## config.mk

```make
export PLATFORM = asap7
export DESIGN_NAME = ir_fetch_ctrl_flat
export DESIGN_NICKNAME = d
export VERILOG_FILES = /design/src/rtl/ir_fetch_ctrl_pkg.sv /design/src/rtl/ir_fetch_ctrl_if.sv /design/src/rtl/ir_fetch_ctrl_pc_counter.sv /design/src/rtl/ir_fetch_ctrl.sv /design/src/flat_wrapper.sv
export SDC_FILE = /design/constraint.sdc
export NUM_CORES = 1
export LEC_CHECK = 0
export BUFFER_PORTS_ARGS = -buffer_cell BUFx2_ASAP7_75t_R
export CAP_MARGIN = 25
export CELL_PAD_IN_SITES_DETAIL_PLACEMENT = 0
export CELL_PAD_IN_SITES_GLOBAL_PLACEMENT = 1
export CORE_UTILIZATION = 25
export CORNER = BC
export CTS_CLUSTER_DIAMETER = 25
export DETAILED_ROUTE_END_ITERATION = 7
export PLACE_DENSITY_LB_ADDON = 0.08
export SLEW_MARGIN = 10
export SYNTH_ARGS = -nofsm -noshare
export SYNTH_HDL_FRONTEND = slang
export SYNTH_HIERARCHICAL = 1
export SYNTH_MINIMUM_KEEP_SIZE = 0
export SYNTH_SLANG_ARGS = --single-unit
```

## constraint.sdc

```tcl
# times in ps, capacitances in fF
create_clock -name clk -period 223 [get_ports clk]
set_clock_uncertainty 5 [all_clocks]
set_input_delay 66.9 -clock clk [delete_from_list [all_inputs] [get_ports clk]]
set_output_delay 66.9 -clock clk [all_outputs]
set_load 1 [all_outputs]
```

## src/rtl/ir_fetch_ctrl_pkg.sv

```systemverilog
// ---------------------------------------------------------------------------
// ir_fetch_pkg
// Shared definitions for the instruction-fetch sequencer:
//   - fetch_state_e : FSM state encoding
//   - FS_LOAD/FS_NOP: IR function-select codes
//   - LH_LOW/LH_HIGH: IR half-select codes
//   - half_sel()    : which IR half the byte fetched in a given state goes to
// ---------------------------------------------------------------------------
package ir_fetch_pkg;

    typedef enum logic [1:0] {
        IDLE   = 2'd0,
        FETCH0 = 2'd1,
        FETCH1 = 2'd2,
        VALID  = 2'd3
    } fetch_state_e;

    localparam logic [1:0] FS_NOP  = 2'b00;
    localparam logic [1:0] FS_LOAD = 2'b01;

    localparam logic LH_LOW  = 1'b0;
    localparam logic LH_HIGH = 1'b1;

    // The first byte (at inst_pc) lands in the low half when low_first is set,
    // the second byte lands in the other half.
    function automatic logic half_sel(input fetch_state_e st, input logic low_first);
        return (st == FETCH0) ? ~low_first : low_first;
    endfunction

endpackage

```

## src/rtl/ir_fetch_ctrl_if.sv

```systemverilog
// ---------------------------------------------------------------------------
// ir_fetch_ctrl_if
// Bundles every non-clock/reset signal of the fetch sequencer:
//   control  : run, flush, pc_load, pc_din
//   memory   : mem_rd, mem_addr, mem_rdata, mem_ack
//   IR drive : ir_e, ir_funsel, ir_l_h, ir_half
//   execute  : ir_valid, ir_ready, inst_pc, busy
// master = the sequencer, slave = its environment (memory, IR, execute stage).
// ---------------------------------------------------------------------------
interface ir_fetch_ctrl_if #(
    parameter int AW = 8
);
    logic          run;
    logic          flush;
    logic          pc_load;
    logic [AW-1:0] pc_din;
    logic          mem_rd;
    logic [AW-1:0] mem_addr;
    logic [7:0]    mem_rdata;
    logic          mem_ack;
    logic          ir_e;
    logic [1:0]    ir_funsel;
    logic          ir_l_h;
    logic [7:0]    ir_half;
    logic          ir_valid;
    logic          ir_ready;
    logic [AW-1:0] inst_pc;
    logic          busy;

    modport master (
        input  run, flush, pc_load, pc_din, mem_rdata, mem_ack, ir_ready,
        output mem_rd, mem_addr, ir_e, ir_funsel, ir_l_h, ir_half,
               ir_valid, inst_pc, busy
    );

    modport slave (
        output run, flush, pc_load, pc_din, mem_rdata, mem_ack, ir_ready,
        input  mem_rd, mem_addr, ir_e, ir_funsel, ir_l_h, ir_half,
               ir_valid, inst_pc, busy
    );
endinterface

```

## src/rtl/ir_fetch_ctrl_pc_counter.sv

```systemverilog
// ---------------------------------------------------------------------------
// pc_counter
// AW-bit program counter with rewind, load and increment (wraps modulo 2^AW).
// Ports:
//   clk, rst      : clock, synchronous active-high reset (pc <= RESET_PC)
//   rewind_i      : pc <= rewind_pc_i (highest priority)
//   load_i        : pc <= load_pc_i
//   inc_i         : pc <= pc + 1
//   pc_o          : current pc
// ---------------------------------------------------------------------------
module pc_counter #(
    parameter int            AW       = 8,
    parameter logic [AW-1:0] RESET_PC = '0
) (
    input  logic          clk,
    input  logic          rst,
    input  logic          rewind_i,
    input  logic [AW-1:0] rewind_pc_i,
    input  logic          load_i,
    input  logic [AW-1:0] load_pc_i,
    input  logic          inc_i,
    output logic [AW-1:0] pc_o
);
    logic [AW-1:0] pc_q;
    logic [AW-1:0] pc_d;

    always_comb begin
        pc_d = pc_q;
        if (rewind_i) begin
            pc_d = rewind_pc_i;
        end else if (load_i) begin
            pc_d = load_pc_i;
        end else if (inc_i) begin
            // Natural overflow gives the all-ones -> 0 wrap.
            pc_d = pc_q + AW'(1);
        end
    end

    always_ff @(posedge clk) begin
        if (rst) begin
            pc_q <= RESET_PC;
        end else begin
            pc_q <= pc_d;
        end
    end

    assign pc_o = pc_q;
endmodule

```

## src/rtl/ir_fetch_ctrl.sv

```systemverilog
// ---------------------------------------------------------------------------
// ir_fetch_ctrl
// Fetch sequencer in front of a 16-bit instruction register. Reads two
// consecutive bytes at pc, steers each into the right IR half, then offers
// the instruction to the execute stage with a valid/ready handshake.
// Ports:
//   clk   : clock, all state on the rising edge
//   rst   : synchronous active-high reset
//   fetch : ir_fetch_ctrl_if.master (control, memory, IR drive, execute)
// Parameters:
//   AW        : pc / address width
//   RESET_PC  : pc and inst_pc after reset
//   LOW_FIRST : 1 -> byte at pc goes to IR[7:0], byte at pc+1 to IR[15:8]
// ---------------------------------------------------------------------------
module ir_fetch_ctrl
    import ir_fetch_pkg::*;
#(
    parameter int            AW        = 8,
    parameter logic [AW-1:0] RESET_PC  = '0,
    parameter bit            LOW_FIRST = 1'b1
) (
    input  logic             clk,
    input  logic             rst,
    ir_fetch_ctrl_if.master  fetch
);
    fetch_state_e  state_q;
    fetch_state_e  state_d;
    logic [AW-1:0] inst_pc_q;
    logic [AW-1:0] inst_pc_d;
    logic [AW-1:0] pc;

    logic          pc_load_en;
    logic          pc_inc_en;
    logic          pc_rewind_en;

    logic          mem_rd;
    logic          ir_e;
    logic [1:0]    ir_funsel;
    logic          ir_l_h;
    logic          ir_valid;

    pc_counter #(
        .AW       (AW),
        .RESET_PC (RESET_PC)
    ) u_pc (
        .clk         (clk),
        .rst         (rst),
        .rewind_i    (pc_rewind_en),
        .rewind_pc_i (inst_pc_q),
        .load_i      (pc_load_en),
        .load_pc_i   (fetch.pc_din),
        .inc_i       (pc_inc_en),
        .pc_o        (pc)
    );

    always_comb begin
        state_d      = state_q;
        inst_pc_d    = inst_pc_q;
        mem_rd       = 1'b0;
        ir_e         = 1'b0;
        ir_funsel    = FS_NOP;
        ir_l_h       = LH_LOW;
        ir_valid     = 1'b0;
        pc_load_en   = 1'b0;
        pc_inc_en    = 1'b0;
        pc_rewind_en = 1'b0;

        case (state_q)
            IDLE: begin
                // A branch target load wins over starting a fetch.
                if (fetch.pc_load) begin
                    pc_load_en = 1'b1;
                end else if (fetch.run) begin
                    inst_pc_d = pc;
                    state_d   = FETCH0;
                end
            end

            FETCH0, FETCH1: begin
                mem_rd = 1'b1;
                // Flush beats a same-cycle ack: the byte is dropped and pc
                // goes back to the start of the instruction.
                if (fetch.flush) begin
                    pc_rewind_en = 1'b1;
                    state_d      = IDLE;
                end else if (fetch.mem_ack) begin
                    ir_e      = 1'b1;
                    ir_funsel = FS_LOAD;
                    ir_l_h    = half_sel(state_q, 1'(LOW_FIRST));
                    pc_inc_en = 1'b1;
                    state_d   = (state_q == FETCH0) ? FETCH1 : VALID;
                end
            end

            VALID: begin
                ir_valid = 1'b1;
                if (fetch.ir_ready) begin
                    if (fetch.pc_load) begin
                        pc_load_en = 1'b1;
                        inst_pc_d  = fetch.pc_din;
                    end else begin
                        inst_pc_d  = pc;
                    end
                    // Going straight to FETCH0 avoids a bubble between
                    // back-to-back instructions.
                    state_d = fetch.run ? FETCH0 : IDLE;
                end
            end

            default: state_d = IDLE;
        endcase
    end

    always_ff @(posedge clk) begin
        if (rst) begin
            state_q   <= IDLE;
            inst_pc_q <= RESET_PC;
        end else begin
            state_q   <= state_d;
            inst_pc_q <= inst_pc_d;
        end
    end

    assign fetch.mem_rd    = mem_rd;
    assign fetch.mem_addr  = pc;
    assign fetch.ir_e      = ir_e;
    assign fetch.ir_funsel = ir_funsel;
    assign fetch.ir_l_h    = ir_l_h;
    assign fetch.ir_half   = fetch.mem_rdata;
    assign fetch.ir_valid  = ir_valid;
    assign fetch.inst_pc   = inst_pc_q;
    assign fetch.busy      = (state_q != IDLE);
endmodule

```

## src/flat_wrapper.sv

```systemverilog
// flat-port wrapper written by rule: the top's interface ports become plain ports
module ir_fetch_ctrl_flat import ir_fetch_pkg::*;
#(
    parameter int            AW        = 8,
    parameter logic [AW-1:0] RESET_PC  = '0,
    parameter bit            LOW_FIRST = 1'b1
)
  (clk, rst, fetch_run, fetch_flush, fetch_pc_load, fetch_pc_din, fetch_mem_rdata, fetch_mem_ack, fetch_ir_ready, fetch_mem_rd, fetch_mem_addr, fetch_ir_e, fetch_ir_funsel, fetch_ir_l_h, fetch_ir_half, fetch_ir_valid, fetch_inst_pc, fetch_busy);
  ir_fetch_ctrl_if #(.AW(AW)) fetch_i ();
  input  logic clk;
  input  logic rst;
  input wire logic [$bits(fetch_i.run)-1:0] fetch_run;
  input wire logic [$bits(fetch_i.flush)-1:0] fetch_flush;
  input wire logic [$bits(fetch_i.pc_load)-1:0] fetch_pc_load;
  input wire logic [$bits(fetch_i.pc_din)-1:0] fetch_pc_din;
  input wire logic [$bits(fetch_i.mem_rdata)-1:0] fetch_mem_rdata;
  input wire logic [$bits(fetch_i.mem_ack)-1:0] fetch_mem_ack;
  input wire logic [$bits(fetch_i.ir_ready)-1:0] fetch_ir_ready;
  output wire logic [$bits(fetch_i.mem_rd)-1:0] fetch_mem_rd;
  output wire logic [$bits(fetch_i.mem_addr)-1:0] fetch_mem_addr;
  output wire logic [$bits(fetch_i.ir_e)-1:0] fetch_ir_e;
  output wire logic [$bits(fetch_i.ir_funsel)-1:0] fetch_ir_funsel;
  output wire logic [$bits(fetch_i.ir_l_h)-1:0] fetch_ir_l_h;
  output wire logic [$bits(fetch_i.ir_half)-1:0] fetch_ir_half;
  output wire logic [$bits(fetch_i.ir_valid)-1:0] fetch_ir_valid;
  output wire logic [$bits(fetch_i.inst_pc)-1:0] fetch_inst_pc;
  output wire logic [$bits(fetch_i.busy)-1:0] fetch_busy;
  assign fetch_i.run = fetch_run;
  assign fetch_i.flush = fetch_flush;
  assign fetch_i.pc_load = fetch_pc_load;
  assign fetch_i.pc_din = fetch_pc_din;
  assign fetch_i.mem_rdata = fetch_mem_rdata;
  assign fetch_i.mem_ack = fetch_mem_ack;
  assign fetch_i.ir_ready = fetch_ir_ready;
  assign fetch_mem_rd = fetch_i.mem_rd;
  assign fetch_mem_addr = fetch_i.mem_addr;
  assign fetch_ir_e = fetch_i.ir_e;
  assign fetch_ir_funsel = fetch_i.ir_funsel;
  assign fetch_ir_l_h = fetch_i.ir_l_h;
  assign fetch_ir_half = fetch_i.ir_half;
  assign fetch_ir_valid = fetch_i.ir_valid;
  assign fetch_inst_pc = fetch_i.inst_pc;
  assign fetch_busy = fetch_i.busy;
  ir_fetch_ctrl #(.AW(AW), .RESET_PC(RESET_PC), .LOW_FIRST(LOW_FIRST)) u_core (.clk(clk), .rst(rst), .fetch(fetch_i));
endmodule
```

==> results of run 1 <==
==> power groups by stage <==
stage	sequential (mW)	combinational [mW]	clock [mW]
after detailed placement	0.156	0.161	0
after global routing	0.152	0.176	0.0693
final	0.150	0.168	0.0656
after floorplan	0.157	0.119	0
after global placement	0.156	0.161	0
after CTS	0.151	0.165	0.0661
==> final timing paths <==
kind | startpoint | end | slack, ps | cells after the start
worst max-delay path | u_core/state_q[0] | fetch_ir_l_h | 4 | 4
worst min-delay path | u_core/fetch.inst_pc[2] | u_core/fetch.inst_pc[2] | 36 | 1
worst max register to register | u_core/state_q[1] | u_core/u_pc/pc_o[7] | 6 | 8
worst min register to register | u_core/fetch.inst_pc[2] | u_core/fetch.inst_pc[2] | 36 | 1
==> registers in the layout, indices dropped and copies added (netlist names) <==
register,count
u_core/fetch.inst_pc,8
u_core/u_pc/pc_o,8
u_core/state_q,2
==> per-layer routing <==
layer  vias up  wire, µm  share of wire (%)
M1         700         -                  -
M2         918       212                 39
M3          86       266                 49
M4          33        38                7.0
M5           6        22                4.1
M6           0         1               0.18
M7           -         0                  0
==> cells by family (layout without fill, tap and decap cells) <==
group | Yosys count | count (layout)
AND/OR/NAND/NOR | 42 | 42
flip-flops | 18 | 18
other | 1 | 1
buffers and inverters | 61 | 103
AO/OA/AOI/OAI | 58 | 58
XOR/XNOR | 4 | 4
==> area by class of cell <==
type                       count  area, µm²
timing repair buffer          57       4.81
sequential                    18       5.28
inverter                      42       1.85
multi-input combinational    104       12.0
fill                         414       54.2
tap                           66       1.92
tie                            1     0.0437
clock buffer                   4      0.292
==> cell usage after synthesis (4+ instances only) <==
library cell	count	area share, %
AOI21x1	5	2.8
AND2x2	6	2.6
BUFx2	16	5.7
AO21x1	16	6.8
NAND2x1	7	3.0
OA211x2	15	8.5
DFFHQNx1	18	26
OA21x2	6	3.0
AOI211x1	11	9.4
AND3x1	4	1.7
INVx1	42	9.0
OR3x1	6	2.6
OR4x1	5	2.5
==> repair_timing <==
action	CTS	global route
pin swaps	2	3
gates resized for setup	6	8
endpoints found under the hold margin	0	0
endpoints found under the setup margin	3	4
setup buffers	3	1
==> critical path, delay by kind of cell, from the launching register on <==
kind,cells,cell delay [ps]
buffers and inverters,3,45
and+or+nand+nor,1,20
DFF,1,48
==> cells in the final DEF (no fill, tap or decap), drive strengths merged, types with 6 or more instances in the layout <==
cell and instances:
AO21 16, AOI211 11, INV 42, OR3 6, NAND2 7, OA21 6
OA211 15, DFFHQN 18, AND2 7, BUF 61
==> results.md, run 1 <==
* Logic pwr share at 43.8%
* Compound-Gate Fraction of Synth Area at 33.9%
* Crit path kind: flip-flop to output port
* Net Switching at 130 µW
* Share of cells above drive strength 1 at 44.7%
* Post-Syn Area at 20.5 µm²
* CTS H-tree lvls at 1
* Most used DFF post-synth: DFFHQNx1
* Synthesized Nets at 207
* Routed vias at 1743
* Post-synthesis xor/xnor area fraction at 3.13%
* Worst hold-check path type: flip-flop to flip-flop
* Post-detail-place hpwl at 444 µm
* Pint at 254 µW
* Placed Cells at 285
* Gr busiest metal: M2
* Ant. Diodes at 0
* Final Cycle Share at 98.4%
* Adder-Cell Fraction of Synth Area at 0%
* Die height at 11.1 µm
* M2 global-route usage at 11.3%
* Largest net degree at the start of global routing at 16
* M4 Usage GRT at 1.58%
* Fin area at 26.2 µm²
* Core area at 80.4 µm²
* Post-route ant nets at 0
* DRC Markers at 0
* Run status: completed
* # setup viols final at 0
* RSZ-0062 raised after global routing: true
* Pwr Total at 384 µW
* Hold violation count in the final report at 0
* Cells along the critical path: BUFx6f > BUFx4f > AND4x1 > BUFx2
* Cell Rows at 33
* Number of global-route vias before repair at 1688
* Fin Hold WS at 36.0 ps
* Slew HR at 80.6%
* CTS root buf: BUFx2
* Syn_area_per_cell at 0.111 µm²
* VDD IR max at 2.40 mV
* Max frequency at 4560 MHz
* Crit end category: output port
* Critical path peak fanout at 5
* Sw Share at 33.8%
* Final worst slack at 3.67 ps
* Max clock buf depth at 2
* Inserted Clock Buffers at 3
* Clk pwr share at 17.1%
* YS warnings at 34
* Starting Density at 25.5%
* # IOs at 54
* Clock latency on the worst-skew pair at 34 ps
* Total wire length at 541 µm
* Slowest stage cell, crit path: DFFHQNx2
* Post-synthesis async set-or-reset flop share at 0%
* TritonCTS clock tree: done
* Final cell utilization of the core at 32.6%
* First-pass GRT wire length at 844 µm
* Power Density at 14700 nW/µm²
* Synth-to-Final Area Change at 27.5%
* Post-placement cell area at 25.1 µm²
* Fin Setup TNS at 0 ps
* Die area at 122 µm²
* Arrival time at the worst endpoint at 147 ps
* Slew @ Worst Pin at 62.0 ps
* Post-synthesis simple-gate area fraction at 20.4%
* Initial DRT Pass Iterations at 4
* IO buf count at 36
* Synth Register Bits at 18
* Placer Congestion at 0.531
* Clk pin slew, worst setup/hold paths at 24 ps
* Main combinational cell family by area after synthesis: compound AO/OA/AOI/OAI gates
* Layout Cells excl Fill at 292
* Max stage delay on crit path at 48 ps
* Static leakage at 15.6 nW
* CP Launch Type: flip-flop
* Drt first-iter violations at 36
* Place WS at 1.32 ps
* Cell count after synthesis at 184
* Die X at 11.1 µm
* Tmin final at 219 ps
* Remaining global-route overflow at 0
* Nets@finish at 250
* M3 usage at 11.2%
* Post-DR wirelength/cell at 1.85 µm
* Sequential fraction of the synthesis area at 25.6%
* Max-slew violations at 0
* Part of the power in registers at 39.2%
* Max Cap Viol at 0
* WP data required at 151 ps
* Vias per cell at 5.97
* GR Util All Layers at 5.37%
* CTS sink cnt at 18
* Hold Buf Count CTS at 0
* Netlist cell types at 29
Power figures use the tool's default switching activity.
==> inputs of run 2 (changes only) <==
--- a/config.mk
+++ b/config.mk
@@ -9,11 +9,12 @@
 export CAP_MARGIN = 25
 export CELL_PAD_IN_SITES_DETAIL_PLACEMENT = 0
 export CELL_PAD_IN_SITES_GLOBAL_PLACEMENT = 1
-export CORE_UTILIZATION = 25
+export CORE_UTILIZATION = 34
 export CORNER = BC
 export CTS_CLUSTER_DIAMETER = 25
 export DETAILED_ROUTE_END_ITERATION = 7
-export PLACE_DENSITY_LB_ADDON = 0.08
+export HOLD_SLACK_MARGIN = 15.0
+export PLACE_DENSITY_LB_ADDON = 0.3
 export SLEW_MARGIN = 10
 export SYNTH_ARGS = -nofsm -noshare
 export SYNTH_HDL_FRONTEND = slang
==> results.md, run 2 (synthesized netlist as in run 1, its figures left out) <==
* Slowest stage cell, crit path: DFFHQNx2
* Synth-to-Final Area Change at 27.6% (about the same)
* WP data required at 151 ps (about the same)
* CTS root buf: BUFx2
* TritonCTS clock tree: done
* # setup viols final at 0 (unchanged)
* Die X at 9.77 µm (-12%)
* Inserted Clock Buffers at 3 (unchanged)
* CTS H-tree lvls at 1 (unchanged)
* Slew HR at 78.8% (-1.8 points)
* Largest net degree at the start of global routing at 15 (-1)
* Vias per cell at 6.06 (+1.6%)
* Arrival time at the worst endpoint at 149 ps (+2 ps)
* Ant. Diodes at 0 (unchanged)
* Routed vias at 1740 (-0.17%)
* Hold violation count in the final report at 0 (unchanged)
* CP Launch Type: flip-flop
* Placer Congestion at 0.523 (-1.5%)
* Remaining global-route overflow at 0 (unchanged)
* Core area at 58.4 µm² (-27%)
* Static leakage at 15.9 nW (+1.9%)
* Hold Buf Count CTS at 0 (unchanged)
* Commonest non-fill, non-tap cell in the layout: INVx1
* Post-route ant nets at 0 (unchanged)
* Post-detail-place hpwl at 411 µm (-7.5%)
* Max Cap Viol at 0 (unchanged)
* Max stage delay on crit path at 51 ps (+3 ps)
* Gr busiest metal: M2
* # IOs at 54 (unchanged)
* Run status: completed
* Final cell utilization of the core at 44.8% (+12 points)
* M3 usage at 13.0% (+1.8 points)
* Fin Setup TNS at 0 ps (unchanged)
* Pwr Total at 391 µW (+1.7%)
* Slew @ Worst Pin at 67.8 ps (+5.76 ps)
* Power Density at 14900 nW/µm² (+1.6%)
* GR Util All Layers at 6.76% (+1.4 points)
* Cell Rows at 28 (-15%)
* Tmin final at 221 ps (+1.78 ps)
* IO buf count at 36 (unchanged)
* Total wire length at 518 µm (-4.3%)
* DRC Markers at 0 (unchanged)
* Die height at 9.77 µm (-12%)
* Initial DRT Pass Iterations at 2 (-2)
* Crit path kind: flip-flop to output port
* RSZ-0062 raised after global routing: true
* Number of global-route vias before repair at 1678 (-0.59%)
* Worst hold-check path type: flip-flop to flip-flop
* Share of cells above drive strength 1 at 45.5% (+0.76 points)
* Clock latency on the worst-skew pair at 34 ps (about the same)
* Die area at 95.4 µm² (-22%)
* M4 Usage GRT at 2.28% (+0.70 points)
* Starting Density at 35.1% (+9.6 points)
* Nets@finish at 255 (+2.0%)
* Critical path peak fanout at 4 (-1)
* Final Cycle Share at 99.2% (+0.80 points)
* Max-slew violations at 0 (unchanged)
* Crit end category: output port
* Max frequency at 4520 MHz (-0.80%)
* Cells along the critical path: XOR2x2 > AND3x4 > BUFx2
* Most frequent cells in the layout: INVx1, BUFx2, BUFx3
* First-pass GRT wire length at 832 µm (-1.4%)
* VDD IR max at 2.95 mV (+23%)
* Post-DR wirelength/cell at 1.80 µm (-2.6%)
* Drt first-iter violations at 17 (-53%)
* Max clock buf depth at 2 (unchanged)
* CTS sink cnt at 18 (unchanged)
* M2 global-route usage at 14.7% (+3.4 points)
* Clk pin slew, worst setup/hold paths at 26 ps (+2 ps)
-- run 2: changes by cell type in the layout (fill, tap and decap cells not counted), sizes merged --
cell  delta
BUF      +5
-- run 2: worst max-delay path, delay by kind of cell, from the launching register on --
family / cells / cell delay (ps)
flip-flops: 1 / 51
buffers and inverters: 1 / 14
AND/OR/NAND/NOR: 1 / 20
XOR/XNOR: 1 / 30
-- run 2: report_power, final --
group	switching, mW	internal (mW)
registers	0.0101	0.141
logic	0.0772	0.0909
clock network	0.0426	0.0291
-- run 2: area by class of cell --
cell class / count / area [µm²]
Fill cell: 342 / 32.2
Multi-Input combinational cell: 104 / 12.0
Sequential cell: 18 / 5.26
Timing Repair Buffer: 62 / 5.09
Inverter: 42 / 1.85
Tap cell: 56 / 1.63
Clock buffer: 4 / 0.335
Tie cell: 1 / 0.0437
-- run 2: final timing paths --
path,slack [ps],cells after the start,startpoint,to
worst max-delay path,2,3,u_core/state_q[1],fetch_ir_funsel[0]
worst min-delay path,36,1,u_core/fetch.inst_pc[7],u_core/fetch.inst_pc[7]
worst max register to register,10,8,u_core/state_q[1],u_core/u_pc/pc_o[7]
worst min register to register,36,1,u_core/fetch.inst_pc[7],u_core/fetch.inst_pc[7]
-- run 2: repair_timing --
item / in CTS / in global routing
gates resized for setup: 4 / 3
endpoints found under the setup margin: 4 / 5
setup buffers: 2 / 5
pin swaps: 2 / 1
-- run 2: per-stage QoR --
stage	instances	hold WS (ps)	instance area, µm²	setup slack [ps]
6_report	287	36.1	26.2	1.89
5_1_grt	287	37.3	26.2	-1.57
4_1_cts	282	36.4	25.6	-0.0636
3_5_place_dp	276	35.0	25.0	-1.65
3_3_place_gp	276	35.3	25.0	1.09
2_1_floorplan	184	34.0	20.6	-6.70
-- run 2: routing by layer --
layer / up-vias / share of wire, % / routed length [µm]
M1: 710 / - / -
M6: 0 / 0 / 0
M3: 87 / 45 / 234
M2: 907 / 40 / 209
M7: - / 0 / 0
M5: 0 / 5.8 / 30
M4: 36 / 8.3 / 43
==> inputs of run 3 (changes only) <==
--- a/config.mk
+++ b/config.mk
@@ -15,6 +15,7 @@
 export DETAILED_ROUTE_END_ITERATION = 7
 export HOLD_SLACK_MARGIN = 15.0
 export PLACE_DENSITY_LB_ADDON = 0.3
+export SETUP_SLACK_MARGIN = 2.0
 export SLEW_MARGIN = 10
 export SYNTH_ARGS = -nofsm -noshare
 export SYNTH_HDL_FRONTEND = slang
==> results.md, run 3 (synthesized netlist as in run 1, its figures left out) <==
* Run status: completed
* IO buf count at 36 (unchanged)
* Die X at 9.77 µm (unchanged)
* TritonCTS clock tree: done
* Max frequency at 4540 MHz (+0.40%)
* Clk pwr share at 18.3% (about the same)
* Core area at 58.4 µm² (unchanged)
* Post-detail-place hpwl at 411 µm (unchanged)
* Cell Rows at 28 (unchanged)
* M3 Wirelength at 239 µm (+2.1%)
* Largest net degree at the start of global routing at 15 (unchanged)
* Synth-to-Final Area Change at 29.0%
* Max stage delay on crit path at 50 ps (about the same)
* Slew HR at 78.8% (about the same)
* Fillcell total at 336 (-1.8%)
* Post-DR wirelength/cell at 1.80 µm (about the same)
* M4 routed WL at 45 µm (+4.7%)
* WP data required at 151 ps (about the same)
* Power Density at 14800 nW/µm² (-0.95%)
* Place WS at -1.65 ps (unchanged)
* M2 wire length at 208 µm (-0.48%)
* Ant. Diodes at 0 (unchanged)
* Post-route ant nets at 0 (unchanged)
* Routed vias at 1780 (+2.3%)
* GR Util All Layers at 6.78% (+0.022 points)
* Critical path peak fanout at 3 (-1)
* Most frequent cells in the layout: INVx1, BUFx2, BUFx3
* Arrival time at the worst endpoint at 148 ps (about the same)
* CTS sink cnt at 18 (unchanged)
* Sw Share at 33.2% (-0.045 points)
* DRC Markers at 0 (unchanged)
* Share of cells above drive strength 1 at 46.2% (+0.70 points)
* Starting Density at 35.1% (unchanged)
* Final worst slack at 2.77 ps (+0.882 ps)
* Part of the power in registers at 38.5% (about the same)
* Number of global-route vias before repair at 1689 (+0.66%)
* Max-slew violations at 0 (unchanged)
* CTS H-tree lvls at 1 (unchanged)
* Drt first-iter violations at 34 (+17)
* CTS root buf: BUFx2
* Hold violation count in the final report at 0 (unchanged)
* VDD IR max at 2.94 mV (-0.35%)
* Total wire length at 523 µm (+0.97%)
* Logic pwr share at 43.2% (+0.2 points)
* Final Cycle Share at 98.8% (-0.40 points)
* Initial DRT Pass Iterations at 4 (+2)
* Die area at 95.4 µm² (unchanged)
* # setup viols final at 0 (unchanged)
* Crit path kind: flip-flop to output port
* Clk pin slew, worst setup/hold paths at 25 ps (about the same)
* Cells along the critical path: XOR2x2 > AND3x4 > BUFx3
* Crit end category: output port
* Nets@finish at 258 (+1.2%)
* CP Launch Type: flip-flop
* Vias per cell at 6.14 (+1.2%)
* Worst hold-check path type: flip-flop to flip-flop
* Inserted Clock Buffers at 3 (unchanged)
* Hold Buf Count CTS at 0 (unchanged)
* Slew @ Worst Pin at 67.7 ps (-0.109 ps)
* Clock latency on the worst-skew pair at 34 ps (about the same)
* Net Switching at 130 µW (about the same)
* Die height at 9.77 µm (unchanged)
* Storage cell area at 5.26 µm² (unchanged)
* Fin Hold WS at 36.1 ps (+0.0118 ps)
* Tmin final at 220 ps (-0.882 ps)
* # IOs at 54 (unchanged)
* Max clock buf depth at 2 (unchanged)
* RSZ-0062 raised after global routing: true
* Placer Congestion at 0.523 (unchanged)
* Area of the multi-input gates at 12.0 µm² (unchanged)
* First-pass GRT wire length at 835 µm (+0.36%)
* Slowest stage cell, crit path: DFFHQNx1
* Max Cap Viol at 0 (unchanged)
* Pint at 261 µW (+0.22%)
* Commonest non-fill, non-tap cell in the layout: INVx1
* Static leakage at 16.4 nW (+2.6%)
* Max Used Layer: M5
* Remaining global-route overflow at 0 (unchanged)
## run 3: cell types whose count changed in the layout (fill, tap and decap cells not counted)
cell,change
BUFx2,-2
BUFx3,+5
## run 3: repair_timing
item	4_1_cts	5_1_grt
pin swaps	2	1
endpoints found under the setup margin	4	6
setup buffers	5	5
resized for setup	6	3
## run 3: power groups by stage
stage | combinational (mW) | sequential (mW) | clock [mW]
2_1_floorplan | 0.119 | 0.157 | 0
3_3_place_gp | 0.161 | 0.155 | 0
3_5_place_dp | 0.161 | 0.155 | 0
4_1_cts | 0.165 | 0.151 | 0.0723
5_1_grt | 0.177 | 0.152 | 0.0751
6_report | 0.169 | 0.151 | 0.0715
## run 3: layout make-up
cell class              instances  area share (%)
clock buffers                   4            1.27
inverters                      42            7.00
multi-input cells             104            45.2
flip-flops and latches         18            19.9
well taps                      56            6.17
tie cells                       1           0.165
repair buffers                 65            20.3
## run 3: metrics by stage
stage	total power [mW]	instances	instance area, µm²	utilization [%]	TNS [ps]
2_1_floorplan	0.276	184	20.6	-	-12.3
3_3_place_gp	0.317	276	25.0	42.8	0
3_5_place_dp	0.316	276	25.0	42.8	-1.65
4_1_cts	0.388	285	25.9	44.4	0
5_1_grt	0.403	290	26.5	45.3	-1.19
6_report	0.391	290	26.5	45.3	0
## run 3: critical path: cells and delay by family, from the launching register on
kind	cells	cell delay, ps
and+or+nand+nor	1	20
xor gates and xnor gates	1	31
buffers and inverters	1	13
DFF	1	50
## run 3: per-layer routing
layer,up-vias,track usage (%)
M2,924,14.7
M1,716,-
M3,104,13.0
M4,36,2.28
M5,0,3.03
M7,-,0
M6,0,0
## run 3: final timing paths
| path | endpoint | from | slack, ps | depth (start not counted) |
|---|---|---|---|---|
| max | fetch_ir_funsel[0] | u_core/state_q[0] | 3 | 3 |
| min | u_core/fetch.inst_pc[7] | u_core/fetch.inst_pc[7] | 36 | 1 |
| max reg2reg | u_core/u_pc/pc_o[7] | u_core/state_q[1] | 9 | 8 |
| min reg2reg | u_core/fetch.inst_pc[7] | u_core/fetch.inst_pc[7] | 36 | 1 |
